--- src/rtl/mini16_pkg.sv ---
`timescale 1ns/1ps
`default_nettype none
// ============================================================================
// Module      : mini16_pkg
// Description : Shared definitions for the reset sequencer: FSM state
//               encodings (also driven onto the LED state port), ready-bit
//               values, loss-counter width and a small elaboration helper.
// Revision    : 1.0 - initial release
// ============================================================================
package mini16_pkg;

    localparam int STATE_W = 2;

    // Encodings are visible on the state output, so they are fixed here.
    typedef enum logic [STATE_W-1:0] {
        ST_ASSERT  = 2'd0,
        ST_HOLD    = 2'd1,
        ST_RELEASE = 2'd2,
        ST_RUN     = 2'd3
    } seq_state_t;

    localparam logic READY_ON  = 1'b1;
    localparam logic READY_OFF = 1'b0;

    localparam int              LOSS_W   = 8;
    localparam logic [LOSS_W-1:0] LOSS_MAX = '1;

    function automatic int max_int(input int a, input int b);
        return (a > b) ? a : b;
    endfunction

endpackage
`default_nettype wire

--- src/rtl/cdc_synchronizer.sv ---
`timescale 1ns/1ps
`default_nettype none
// ============================================================================
// Module      : cdc_synchronizer
// Description : Multi-flop synchroniser for asynchronous level inputs.
//               The reset value is a port so each instance can choose the
//               "safe" level of its signal (e.g. unlocked, button released).
// Ports       : clk      - destination clock
//               reset_n  - asynchronous active-low reset
//               rst_val  - value loaded into every stage while in reset
//               d        - asynchronous input
//               q        - synchronised output (STAGES cycles of latency)
// Revision    : 1.0 - initial release
// ============================================================================
module cdc_synchronizer #(
    parameter int WIDTH  = 1,
    parameter int STAGES = 2
) (
    input  logic             clk,
    input  logic             reset_n,
    input  logic [WIDTH-1:0] rst_val,
    input  logic [WIDTH-1:0] d,
    output logic [WIDTH-1:0] q
);

    logic [WIDTH-1:0] chain [STAGES];

    always_ff @(posedge clk or negedge reset_n) begin
        if (!reset_n) begin
            for (int i = 0; i < STAGES; i++) begin
                chain[i] <= rst_val;
            end
        end else begin
            chain[0] <= d;
            for (int i = 1; i < STAGES; i++) begin
                chain[i] <= chain[i-1];
            end
        end
    end

    assign q = chain[STAGES-1];

endmodule
`default_nettype wire

--- src/rtl/reset_sequencer.sv ---
`timescale 1ns/1ps
`default_nettype none
// ============================================================================
// Module      : reset_sequencer
// Description : Power-on / user reset sequencer. Waits for PLL lock with no
//               button press, holds all domain resets for HOLD_CYCLES, then
//               releases them one by one (index order) every STAGE_GAP
//               cycles and flags ready. Any abort condition slams all resets
//               back on. Lock losses seen while running are counted
//               (saturating).
// Config      : RESET_SEQ_DEBOUNCE_EN - when defined, a button press is only
//               honoured after DEBOUNCE_CYCLES continuous low samples.
// Ports       : clk        - single clock
//               reset_n    - asynchronous active-low reset
//               pll_locked - asynchronous PLL lock indicator
//               button_n   - asynchronous active-low user reset request
//               reset_out  - active-high per-domain resets (registered)
//               ready      - all channels released (registered)
//               state      - FSM state for LED display (registered)
//               loss_count - saturating lock-loss-in-RUN count (registered)
// Revision    : 1.0 - initial release
// ============================================================================
module reset_sequencer
    import mini16_pkg::*;
#(
    parameter int CHANNELS        = 3,
    parameter int HOLD_CYCLES     = 1024,
    parameter int STAGE_GAP       = 16,
    parameter int SYNC_STAGES     = 2,
    parameter int DEBOUNCE_CYCLES = 65536
) (
    input  logic                clk,
    input  logic                reset_n,
    input  logic                pll_locked,
    input  logic                button_n,
    output logic [CHANNELS-1:0] reset_out,
    output logic                ready,
    output logic [STATE_W-1:0]  state,
    output logic [LOSS_W-1:0]   loss_count
);

    // One cycle counter serves both HOLD and RELEASE, so it is sized for the
    // longer of the two intervals.
    localparam int CYC_W  = $clog2(max_int(HOLD_CYCLES, STAGE_GAP) + 1);
    localparam int CHAN_W = $clog2(CHANNELS + 1);

    localparam logic [CYC_W-1:0]  HOLD_LAST = CYC_W'(HOLD_CYCLES - 1);
    localparam logic [CYC_W-1:0]  GAP_LAST  = CYC_W'(STAGE_GAP - 1);
    localparam logic [CHAN_W-1:0] CHAN_ALL  = CHAN_W'(CHANNELS);

    // ------------------------------------------------------------------
    // Input synchronisation
    // ------------------------------------------------------------------
    logic locked_sync;
    logic button_sync;
    logic press;

    cdc_synchronizer #(
        .WIDTH  (1),
        .STAGES (SYNC_STAGES)
    ) u_sync_locked (
        .clk     (clk),
        .reset_n (reset_n),
        .rst_val (1'b0),
        .d       (pll_locked),
        .q       (locked_sync)
    );

    cdc_synchronizer #(
        .WIDTH  (1),
        .STAGES (SYNC_STAGES)
    ) u_sync_button (
        .clk     (clk),
        .reset_n (reset_n),
        .rst_val (1'b1),
        .d       (button_n),
        .q       (button_sync)
    );

    // ------------------------------------------------------------------
    // Button press qualification
    // ------------------------------------------------------------------
`ifdef RESET_SEQ_DEBOUNCE_EN
    localparam int              DB_W    = $clog2(DEBOUNCE_CYCLES + 1);
    localparam logic [DB_W-1:0] DB_DONE = DB_W'(DEBOUNCE_CYCLES);

    logic [DB_W-1:0] db_cnt;

    // Counts consecutive low samples and parks at DB_DONE; any high sample
    // clears it, which also makes release take effect immediately.
    always_ff @(posedge clk or negedge reset_n) begin
        if (!reset_n) begin
            db_cnt <= '0;
        end else if (button_sync) begin
            db_cnt <= '0;
        end else if (db_cnt != DB_DONE) begin
            db_cnt <= db_cnt + 1'b1;
        end
    end

    assign press = (db_cnt == DB_DONE);
`else
    assign press = ~button_sync;

    // Debounce length is meaningless without the debouncer; it is referenced
    // here only so the parameter list stays identical across builds.
    if (DEBOUNCE_CYCLES < 0) begin : g_debounce_unused
    end
`endif

    logic start_ok;
    logic abort;

    assign start_ok = locked_sync & ~press;
    assign abort    = ~start_ok;

    // ------------------------------------------------------------------
    // Sequencing FSM
    // ------------------------------------------------------------------
    seq_state_t          state_q,  state_nxt;
    logic [CHANNELS-1:0] rst_q,    rst_nxt;
    logic                ready_q,  ready_nxt;
    logic [CYC_W-1:0]    cyc_q,    cyc_nxt;
    logic [CHAN_W-1:0]   chan_q,   chan_nxt;
    logic [LOSS_W-1:0]   loss_q,   loss_nxt;

    always_ff @(posedge clk or negedge reset_n) begin
        if (!reset_n) begin
            state_q <= ST_ASSERT;
            rst_q   <= '1;
            ready_q <= READY_OFF;
            cyc_q   <= '0;
            chan_q  <= '0;
            loss_q  <= '0;
        end else begin
            state_q <= state_nxt;
            rst_q   <= rst_nxt;
            ready_q <= ready_nxt;
            cyc_q   <= cyc_nxt;
            chan_q  <= chan_nxt;
            loss_q  <= loss_nxt;
        end
    end

    always_comb begin
        state_nxt = state_q;
        rst_nxt   = rst_q;
        ready_nxt = ready_q;
        cyc_nxt   = cyc_q;
        chan_nxt  = chan_q;
        loss_nxt  = loss_q;

        if ((state_q != ST_ASSERT) && abort) begin
            state_nxt = ST_ASSERT;
            rst_nxt   = '1;
            ready_nxt = READY_OFF;
            cyc_nxt   = '0;
            chan_nxt  = '0;
            // Only lock loss while running is counted; a simultaneous button
            // press still yields a single increment.
            if ((state_q == ST_RUN) && !locked_sync && (loss_q != LOSS_MAX)) begin
                loss_nxt = loss_q + 1'b1;
            end
        end else begin
            case (state_q)
                ST_ASSERT: begin
                    rst_nxt   = '1;
                    ready_nxt = READY_OFF;
                    cyc_nxt   = '0;
                    chan_nxt  = '0;
                    if (start_ok) begin
                        state_nxt = ST_HOLD;
                    end
                end
                ST_HOLD: begin
                    if (cyc_q == HOLD_LAST) begin
                        state_nxt = ST_RELEASE;
                        // Shifting a zero in from the bottom releases the
                        // channels strictly in index order.
                        rst_nxt   = rst_q << 1;
                        chan_nxt  = CHAN_W'(1);
                        cyc_nxt   = '0;
                    end else begin
                        cyc_nxt = cyc_q + 1'b1;
                    end
                end
                ST_RELEASE: begin
                    if (chan_q == CHAN_ALL) begin
                        state_nxt = ST_RUN;
                        ready_nxt = READY_ON;
                    end else if (cyc_q == GAP_LAST) begin
                        rst_nxt  = rst_q << 1;
                        chan_nxt = chan_q + 1'b1;
                        cyc_nxt  = '0;
                    end else begin
                        cyc_nxt = cyc_q + 1'b1;
                    end
                end
                ST_RUN: begin
                end
                default: begin
                    state_nxt = ST_ASSERT;
                end
            endcase
        end
    end

    assign reset_out  = rst_q;
    assign ready      = ready_q;
    assign state      = state_q;
    assign loss_count = loss_q;

endmodule
`default_nettype wire

--- config.mk ---
export PLATFORM = asap7
export DESIGN_NAME = reset_sequencer
export DESIGN_NICKNAME = d
export VERILOG_FILES = /design/src/rtl/mini16_pkg.sv /design/src/rtl/cdc_synchronizer.sv /design/src/rtl/reset_sequencer.sv
export SDC_FILE = /design/constraint.sdc
export NUM_CORES = 1
export LEC_CHECK = 0
export BUFFER_PORTS_ARGS = -buffer_cell BUFx3_ASAP7_75t_R
export CORE_MARGIN = 2
export CORE_UTILIZATION = 58
export CORNER = BC
export DETAILED_ROUTE_END_ITERATION = 10
export GPL_ROUTABILITY_DRIVEN = 1
export PLACE_DENSITY = 0.8
export SYNTH_ARGS = -nofsm -noshare
export SYNTH_HDL_FRONTEND = slang
export SYNTH_SLANG_ARGS = --single-unit
--- constraint.sdc ---
# times in ps, capacitances in fF
create_clock -name clk -period 290 [get_ports clk]
set_input_delay 43.5 -clock clk [delete_from_list [all_inputs] [get_ports clk]]
set_output_delay 43.5 -clock clk [all_outputs]
set_load 2 [all_outputs]
==> metrics.md, run 1 <==
| Metric | Value |
|---|---|
| Rows | `22` |
| GRT Total Usage | `roughly 4.7%` |
| Drt drc | `0` |
| Syn Inst Count | `between 150 and 200` |
| Pre-CTS WS | `roughly 54 ps` |
| Crit-path leading delay family | `simple AND/OR/NAND/NOR gates` |
| Commonest cells after routing, fill and taps aside | `DFFASRHQNx1 (31), TIEHIx1 (31), INVx1 (24), BUFx3 (17), OA21x2 (9)` |
| Cell Chain, Critical Path | `OR4x1, OR5x1, AO221x1, NAND3x1, OA21x2` |
| Largest family of logic cells by synthesized area | `simple AND/OR/NAND/NOR gates` |
| Post-cts resize count | `0` |
| Post-synthesis xor/xnor area fraction | `6.15%` |
| Max stage delay cell, worst path | `DFFASRHQNx1` |
| Startpoint type of the worst setup path | `flip-flop` |
| P_leak | `13.6 nW` |
| Clock Power Share | `roughly half` |
| First-pass DRT Iterations | `3` |
| Slew Viols, Final | `0` |
| Global-route wire length before repair | `roughly 670 µm` |
| Detailed-route wire length per cell | `approximately 1.5 µm` |
| Final setup vio count | `0` |
| Htree depth | `2` |
| Filler cell count | `198` |
| Final Cycle Share | `around 84%` |
| Worst Hold Class | `in -> async` |
| Post-route total power | `~0.23 mW` |
| Vias per inst | `roughly 6.1` |
| CTS tree | `built` |
| Worst Clk Skew | `2.79 ps` |
| Minimum clock period | `about 240 ps` |
| Fraction of the mapped netlist area in adder cells | `0%` |
| Pin count of the biggest net entering global routing | `32` |
| Placeable Area | `between 30 and 40 µm²` |
| Initial DRC count | `47` |
| Worst-skew pair later-pin latency | `about 36 ps` |
| Complex-gate fraction of the synthesized area | `14.4%` |
| Share of layout cells above drive strength 1 | `29.0%` |
| Max_slew headroom | `between 70% and 80%` |
| Max Root-Sink Buffers | `2` |
| Die Area | `107 µm²` |
| IO buf count | `17` |
| Register area share after synthesis | `approximately 50%` |
| HPWL reported at the end of detailed placement | `between 300 and 400 µm` |
| I/O pin count | `18` |
| Ant. Diodes | `0` |
| Remaining global-route overflow | `0` |
| Switching part of the total power | `between 20 and 30%` |
| Placer Congestion | `0.526` |
| Mapped Area | `around 23 µm²` |
| Hold Violations, Final | `0` |
| Internal | `0.165 mW` |
| Seq cells post-synth | `31` |
| Async S/R FF share, synth | `100%` |
| Antenna-violating nets left | `0` |
| Critical path buffers and inverters | `0` |
| Worst-path fanout max | `8` |
| Sinks on Clock Net | `31` |
| Pwr dens | `around 8100 nW/µm²` |
| Nature of the critical path endpoint | `flip-flop` |
| Main flop type after synthesis | `DFFASRHQNx1` |
| Kind of critical path | `reg -> reg` |
| CTS Buf Count | `5` |
| NumNets Final | `around 210` |
| Worst path arrival time | `between 200 and 300 ps` |
| Total Neg Setup Slack | `0 ps` |
| CP max stage delay | `around 58 ps` |
| Yosys cell types | `29` |
| Final setup margin | `roughly 47 ps` |
| Sequential Power Share | `about 44%` |
| Worst Tran Pin Value | `a little under 80 ps` |
| YS warnings | `1` |
| Status | `completed` |
| Switch Pwr | `around 0.064 mW` |
| Max_cap viols | `0` |
| Vias in the first global route | `roughly 1.5k` |
| Simple logic cell fraction of the synthesized area | `22.9%` |
| Vias after detailed routing | `around 1.5k` |
| RSZ-0062 raised after global routing | `no` |
| Clock-pin slew on the worst setup and hold paths | `20 ps` |
| DIE HEIGHT | `10.4 µm` |
| Die X | `around 10 µm` |
| Gate power share | `around 7%` |
| Initial Util | `63.1%` |
| Req. time, crit path | `approximately 310 ps` |
| Clk root buf | `BUFx2` |
| Syn_area_per_cell | `0.151 µm²` |
| DRT Wirelength | `around 390 µm` |
| Fmax achieved | `about 4100 MHz` |
| Max rail drop VDD | `between 2000 and 2500 µV` |
| Synthesis-to-layout area growth | `19.8%` |
-- registers in the layout, indices dropped and copies added, names as in the netlist --
register and count:
ready 1, reset_out 3, loss_count 8, u_sync_button.chain 1, u_sync_locked.chain 1, u_sync_locked.q 1
state 2, u_sync_button.q 1, cyc_q 11, chan_q 2
-- per-stage QoR --
step / cell area (µm²) / util, % / instances / hold slack (ps)
6_report: 28.1 / 75.5 / 251 / 11.3
5_1_grt: 28.1 / 75.5 / 251 / 8.42
4_1_cts: 28.0 / 75.2 / 249 / 2.41
3_5_place_dp: 27.2 / 73.1 / 242 / 32.1
3_3_place_gp: 27.2 / 73.1 / 242 / 31.1
2_1_floorplan: 24.8 / - / 185 / 17.7
-- path summary, 6_finish.rpt --
path	startpoint	end	slack [ps]	cells after the start
worst max-delay path	cyc_q[5]	reset_out[2]	47	5
worst min-delay path	reset_n	cyc_q[3]	11	1
worst max register to register	cyc_q[5]	reset_out[2]	47	5
worst min register to register	u_sync_locked.chain[1]	u_sync_locked.q	30	1
max in group asynchronous	reset_n	u_sync_button.chain[1]	234	1
min in group clk	button_n	u_sync_button.chain[1]	15	2
-- cell type report --
type	count	area [µm²]	share of cell area, %
inverter	25	1.11	3.94
multi-input combinational	94	10.2	36.3
timing repair buffer	19	1.63	5.81
sequential	31	11.8	41.8
clock buffer	7	0.773	2.75
tie	31	1.36	4.82
tap	44	1.28	4.56
-- layer usage --
| layer | track usage [%] | vias to the layer above | routed length [µm] |
|---|---|---|---|
| M1 | - | 590 | - |
| M2 | 10.1 | 821 | 132 |
| M3 | 9.31 | 98 | 202 |
| M4 | 2.47 | 16 | 45 |
| M5 | 0.796 | 0 | 5 |
| M6 | 0 | 0 | 0 |
| M7 | 0 | - | 0 |
-- synthesized netlist by cell type (all sizes together) (6+ instances only) --
master     number  area, µm²
AO21            6      0.539
OAI21           6      0.700
OR3             8      0.700
NOR2            7      0.612
DFFASRHQN      31       11.8
OR4             6      0.627
NAND2           7      0.612
OA21            9      0.919
XNOR2           6      0.962
AND3            8      0.700
AND2            7      0.671
INV            25       1.11
-- power by group through the flow --
stage          clock, mW  combinational (mW)  sequential, mW
2_1_floorplan          0              0.0111           0.102
3_3_place_gp           0              0.0149           0.103
3_5_place_dp           0              0.0151           0.103
4_1_cts            0.114              0.0152           0.100
5_1_grt            0.120              0.0170           0.100
6_report           0.113              0.0160           0.100
-- cells by family (layout without fill, tap and decap cells) --
kind of cell           count (synthesis)  count (layout)
AO/OA/AOI/OAI                         30              30
XOR/XNOR                               9               9
buffers and inverters                 29              51
flip-flops                            31              31
other                                  1              31
AND/OR/NAND/NOR                       55              55
-- timing repair --
item	4_1_cts	5_1_grt
hold buffers	0	2
hold endpoints to repair	0	2
setup buffers	0	0
Note: power is estimated with default switching activity, not from simulation.
==> inputs of run 2 (changes only) <==
--- a/config.mk
+++ b/config.mk
@@ -7,11 +7,11 @@
 export LEC_CHECK = 0
 export BUFFER_PORTS_ARGS = -buffer_cell BUFx3_ASAP7_75t_R
 export CORE_MARGIN = 2
-export CORE_UTILIZATION = 58
+export CORE_UTILIZATION = 53
 export CORNER = BC
 export DETAILED_ROUTE_END_ITERATION = 10
 export GPL_ROUTABILITY_DRIVEN = 1
-export PLACE_DENSITY = 0.8
+export PLACE_DENSITY = 0.77
 export SYNTH_ARGS = -nofsm -noshare
 export SYNTH_HDL_FRONTEND = slang
 export SYNTH_SLANG_ARGS = --single-unit
==> constraint.sdc (replaced) <==
# times in ps, capacitances in fF
create_clock -name clk -period 205 [get_ports clk]
set_input_delay 30.75 -clock clk [delete_from_list [all_inputs] [get_ports clk]]
set_output_delay 30.75 -clock clk [all_outputs]
set_load 2 [all_outputs]
==> run 2 against run 1 <==
Compared with the run above: die area up 5.8%; clock skew up 0.43 ps; via count up 7.4%; critical path type unchanged.
==> metrics.md, run 2 (synthesis gave the netlist of run 1 again) <==
| Metric | Value |
|---|---|
| Sinks on Clock Net | `31` |
| Nature of the critical path endpoint | `flip-flop` |
| Kind of critical path | `reg -> reg` |
| Worst-skew pair later-pin latency | `37 ps` |
| Detailed-route wire length per cell | `about 1.5 µm` |
| Worst path arrival time | `approximately 220 ps` |
| R2R Path End | `cyc_q[6]` |
| Worst Setup SP | `cyc_q[0]` |
| Hold Violations, Final | `0` |
| Post-route total power | `approximately 0.34 mW` |
| Worst hold slack | `just over 9 ps` |
| Initial DRC count | `79` |
| Reg with most FFs | `cyc_q` |
| Cell Count, Final, Fillers Out | `280` |
| Vias after detailed routing | `approximately 1.6k` |
| Commonest cells after routing, fill and taps aside | `BUFx3 (38), DFFASRHQNx1 (31), TIEHIx1 (31), INVx1 (24), BUFx2 (10)` |
| I/O pin count | `18` |
| HPWL reported at the end of detailed placement | `between 300 and 400 µm` |
| Register-to-Register Path Depth | `7` |
| Initial Util | `a little over half` |
| Antenna-violating nets left | `0` |
| Placeable Area | `42.7 µm²` |
| Placer Congestion | `between 0.5 and 0.6` |
| Clock Power Share | `between 50 and 60%` |
| Drt drc | `0` |
| Remaining global-route overflow | `0` |
| Critical path buffers and inverters | `2` |
| Max_cap viols | `0` |
| Die Area | `~110 µm²` |
| Clock-pin slew on the worst setup and hold paths | `about 22 ps` |
| Worst-path fanout max | `5` |
| Placed insts | `about 270` |
| Max rail drop VDD | `between 3000 and 4000 µV` |
| Worst Tran Pin Value | `76.4 ps` |
| Commonest non-fill, non-tap cell in the layout | `BUFx3` |
| CTS Buf Count | `5` |
| Clk root buf | `BUFx2` |
| Max reg flops | `11` |
| Final setup margin | `3.93 ps` |
| Req. time, crit path | `229 ps` |
| First-pass DRT Iterations | `2` |
| Slew Viols, Final | `0` |
| Startpoint type of the worst setup path | `flip-flop` |
| Switching part of the total power | `29.4%` |
| Global-route wire length before repair | `713 µm` |
| Pwr dens | `approximately 11000 nW/µm²` |
| Final Cycle Share | `a little over nine tenths` |
| Fmax achieved | `between 4000 and 5000 MHz` |
| Max stage delay cell, worst path | `DFFASRHQNx1` |
| Vias in the first global route | `between 1.5k and 2k` |
| Final setup vio count | `0` |
| P_leak | `approximately 17 nW` |
| CP max stage delay | `roughly 46 ps` |
| Vias per inst | `a little under 6` |
| Internal | `around 0.24 mW` |
| Rows | `24` |
| DIE HEIGHT | `10.7 µm` |
| Crit-path leading delay family | `simple AND/OR/NAND/NOR gates` |
| RSZ-0062 raised after global routing | `no` |
| Die X | `around 11 µm` |
| Worst Setup EP | `cyc_q[6]` |
| GRT Total Usage | `4.84%` |
| NumNets Final | `between 200 and 250` |
| Gate power share | `between 7 and 8%` |
| WP depth | `7` |
| Ant. Diodes | `0` |
| DRT Wirelength | `424 µm` |
| Synthesis-to-layout area growth | `30.1%` |
| CTS tree | `built` |
| Htree depth | `2` |
| Cell Chain, Critical Path | `OR4x1, BUFx3, AO31x2, BUFx3, OR3x1, NAND2x1, AND3x1` |
| IO buf count | `17` |
| Pre-CTS WS | `-6.70 ps` |
| R2r startpoint | `cyc_q[0]` |
| Max Root-Sink Buffers | `2` |
| Status | `completed` |
| Minimum clock period | `around 200 ps` |
| Pin count of the biggest net entering global routing | `32` |
| Sequential Power Share | `between 40% and 50%` |
| Worst Clk Skew | `between 3 and 4 ps` |
| R2r setup slk | `around 4 ps` |
| Worst Hold Class | `in -> async` |
| Critical path's most frequent cell | `BUFx3` |
| Switch Pwr | `roughly 0.1 mW` |
| Share of layout cells above drive strength 1 | `about 37%` |
| Max_slew headroom | `76.1%` |
==> run 2: routing by layer <==
metal	global-route usage (%)	vias to the layer above	part of all wire [%]	wire length, µm
M7	0	-	0	0
M6	0	0	0	0
M5	1.36	0	2.4	10
M4	2.08	15	8.0	34
M3	9.87	83	51	218
M2	10.2	901	38	161
M1	-	639	-	-
==> run 2: timing repair <==
action | 4_1_cts | 5_1_grt
setup endpoints to repair | 7 | 2
resized for setup | 1 | 0
setup buffers | 1 | 0
hold buffers | 3 | 2
hold endpoints to repair | 7 | 2
pin swaps | 0 | 4
==> run 2: power by group through the flow <==
stage	Combinational (mW)	Sequential (mW)	Clock (mW)
after detailed placement	0.0244	0.146	0
after global placement	0.0242	0.145	0
after floorplan	0.0157	0.145	0
after CTS	0.0259	0.141	0.171
final	0.0262	0.141	0.170
after global routing	0.0280	0.141	0.178
==> run 2: cell type report <==
type / count / area (µm²)
fillers: 221 / 12.1
flip-flops and latches: 31 / 11.8
multi-input cells: 94 / 10.4
repair buffers: 43 / 3.69
well taps: 48 / 1.40
tie cells: 31 / 1.36
inverters: 25 / 1.11
clock buffers: 7 / 0.773
clock inverters: 1 / 0.0729
==> run 2: per-stage QoR <==
stage                     utilization [%]  instance area (µm²)  setup TNS (ps)
final                                71.6                 30.5               0
after global routing                 71.6                 30.5               0
after CTS                            71.4                 30.5               0
after detailed placement             68.7                 29.3           -17.4
after global placement               68.7                 29.3          -0.442
after floorplan                         -                 25.0           -26.9
==> run 2: worst min-delay path by stage <==
stage                     startpoint                      to  slack, ps  depth (start not counted)
after floorplan              reset_n            reset_out[0]          5                          0
after global placement      button_n  u_sync_button.chain[1]         31                          1
after detailed placement  pll_locked  u_sync_locked.chain[1]         31                          1
after CTS                 pll_locked  u_sync_locked.chain[1]        0.2                          2
after global routing         reset_n                cyc_q[2]          9                          2
final                        reset_n                cyc_q[2]          9                          2
==> run 2: worst register-to-register path, stage delays in order (launching register included) <==
cell and delay [ps]:
DFFASRHQNx1 46, OR4x1 33, BUFx3 16, AO31x2 20, BUFx3 19, OR3x1 25
NAND2x1 10, AND3x1 19
==> inputs of run 3 (changes only) <==
--- a/config.mk
+++ b/config.mk
@@ -6,12 +6,12 @@
 export NUM_CORES = 1
 export LEC_CHECK = 0
 export BUFFER_PORTS_ARGS = -buffer_cell BUFx3_ASAP7_75t_R
-export CORE_MARGIN = 2
-export CORE_UTILIZATION = 53
+export CORE_MARGIN = 0.75
+export CORE_UTILIZATION = 45
 export CORNER = BC
 export DETAILED_ROUTE_END_ITERATION = 10
 export GPL_ROUTABILITY_DRIVEN = 1
-export PLACE_DENSITY = 0.77
+export PLACE_DENSITY = 0.68
 export SYNTH_ARGS = -nofsm -noshare
 export SYNTH_HDL_FRONTEND = slang
 export SYNTH_SLANG_ARGS = --single-unit
==> run 3 against run 2 <==
Compared with the run above: clock-buffer cell count stayed put; wire length rose by 0.24%; critical path depth is 1 lower; power shrank 0.19%; design area grew 0.67%; clock power hardly changed; die area down 33%; combinational power is 2% higher; core utilization is 11 points lower; first-iteration DRC count shrank 78%; global-route usage is 2.6 points higher; clock skew about the same; critical endpoint is now cyc_q[7]; largest power group unchanged; highest routed layer unchanged.
==> metrics.md, run 3 (synthesis gave the netlist of run 1 again) <==
| Metric | Value |
|---|---|
| Internal | `about 0.24 mW` |
| Vias after detailed routing | `between 1.5k and 2k` |
| Commonest non-fill, non-tap cell in the layout | `BUFx3` |
| NumNets Final | `between 200 and 250` |
| Reg with most FFs | `cyc_q` |
| Die Area | `approximately 76 µm²` |
| Total Neg Setup Slack | `0 ps` |
| Sequential Power Share | `41.9%` |
| Initial DRC count | `17` |
| GRT Total Usage | `about 7.4%` |
| Final setup margin | `3.90 ps` |
| Antenna-violating nets left | `0` |
| Switch Pwr | `0.0985 mW` |
| R2r startpoint | `cyc_q[3]` |
| Share of layout cells above drive strength 1 | `between 30% and 40%` |
| Detailed-route wire length per cell | `roughly 1.5 µm` |
| Htree depth | `2` |
| Fmax achieved | `4970 MHz` |
| Nature of the critical path endpoint | `flip-flop` |
| HPWL reported at the end of detailed placement | `around 320 µm` |
| CTS Buf Count | `5` |
| Ant. Diodes | `0` |
| Design area | `30.7 µm²` |
| Worst Clk Skew | `roughly 3.2 ps` |
| R2R Path End | `cyc_q[7]` |
| Clk root buf | `BUFx2` |
| Register-to-Register Path Depth | `6` |
| Sinks on Clock Net | `31` |
| Worst-skew pair later-pin latency | `37 ps` |
| Clock-pin slew on the worst setup and hold paths | `around 21 ps` |
| Vias in the first global route | `roughly 1.6k` |
| Placed insts | `approximately 270` |
| Max_slew headroom | `around 76%` |
| Gate power share | `7.9%` |
| Placer Congestion | `about 0.56` |
| Pre-CTS WS | `around 2.5 ps` |
| P_leak | `17.1 nW` |
| Max rail drop VDD | `3350 µV` |
| Req. time, crit path | `229 ps` |
| Switching part of the total power | `29.3%` |
| Final core occ | `about 61%` |
| DIE HEIGHT | `approximately 8.7 µm` |
| Placeable Area | `just over 50 µm²` |
| Pwr dens | `about 11000 nW/µm²` |
| CTS tree | `built` |
| Minimum clock period | `approximately 200 ps` |
| Placed inst area | `29.5 µm²` |
| Clock Power Share | `between 50% and 60%` |
| Max reg flops | `11` |
| Drt drc | `0` |
| First-pass DRT Iterations | `2` |
| RSZ-0062 raised after global routing | `no` |
| Worst Hold Class | `in -> async` |
| Initial Util | `between 40% and 50%` |
| Global-route wire length before repair | `a little over 700 µm` |
| Status | `completed` |
| Slew Viols, Final | `0` |
| DRT Wirelength | `425 µm` |
| Final Cycle Share | `between 90% and 100%` |
| Pin count of the biggest net entering global routing | `32` |
| R2r setup slk | `between 3 and 4 ps` |
| I/O pin count | `18` |
| Rows | `26` |
| Worst path arrival time | `between 200 and 250 ps` |
| Synthesis-to-layout area growth | `31.0%` |
| IO buf count | `17` |
| Max Root-Sink Buffers | `2` |
| Cell Count, Final, Fillers Out | `~290` |
| Vias per inst | `5.93` |
| Post-route total power | `roughly 0.34 mW` |
| Remaining global-route overflow | `0` |
| Max_cap viols | `0` |
| Hold Violations, Final | `0` |
| Die X | `between 8 and 9 µm` |
| Worst-path fanout max | `7` |
| Commonest cells after routing, fill and taps aside | `BUFx3 (39), DFFASRHQNx1 (31), TIEHIx1 (31), INVx1 (24), BUFx2 (10)` |
| Worst hold slack | `approximately 11 ps` |
| Startpoint type of the worst setup path | `flip-flop` |
| Worst Tran Pin Value | `between 70 and 80 ps` |
| Kind of critical path | `reg -> reg` |
| Final setup vio count | `0` |
[run 3: what timing repair did]
item / 4_1_cts / 5_1_grt
hold buffers: 4 / 1
gates resized for setup: 1 / 0
setup buffers: 0 / 1
hold endpoints to repair: 2 / 2
pin swaps: 0 / 3
gates cloned: 0 / 0
endpoints found under the setup margin: 3 / 2
[run 3: worst max path at each step]
| stage | slack, ps | cells past startpoint | end | from |
|---|---|---|---|---|
| 2_1_floorplan | -8 | 6 | reset_out[1] | cyc_q[5] |
| 3_3_place_gp | 5 | 6 | chan_q[1] | cyc_q[0] |
| 3_5_place_dp | 2 | 6 | chan_q[1] | cyc_q[3] |
| 4_1_cts | 4 | 6 | cyc_q[7] | cyc_q[2] |
| 5_1_grt | 0.5 | 6 | cyc_q[7] | cyc_q[3] |
| 6_report | 4 | 6 | cyc_q[7] | cyc_q[3] |
[run 3: final cells by class]
class	instances	area, µm²
clock buffer	7	0.773
clock inverter	1	0.0729
fill	287	19.7
inverter	25	1.11
multi-input combinational	94	10.4
sequential	31	11.8
tap	52	1.52
tie	31	1.36
timing repair buffer	44	3.78
[run 3: routing by layer]
metal / GRT usage, % / vias up / wire (µm)
M1: - / 641 / -
M2: 15.1 / 968 / 157
M3: 16.1 / 63 / 233
M4: 2.25 / 17 / 24
M5: 2.37 / 0 / 9
M6: 0 / 0 / 0
M7: 0 / - / 0
[run 3: power groups by stage]
stage	sequential, mW	clock [mW]	combinational [mW]
2_1_floorplan	0.145	0	0.0157
3_3_place_gp	0.145	0	0.0244
3_5_place_dp	0.145	0	0.0248
4_1_cts	0.141	0.172	0.0266
5_1_grt	0.141	0.179	0.0286
6_report	0.141	0.169	0.0266
[run 3: critical path, cell delays in order (launching register included)]
cell and delay (ps):
DFFASRHQNx1 45, OR4x1 33, BUFx3 16, AO31x2 21, OR4x1 32, XOR2x2 27
AND2x4 13
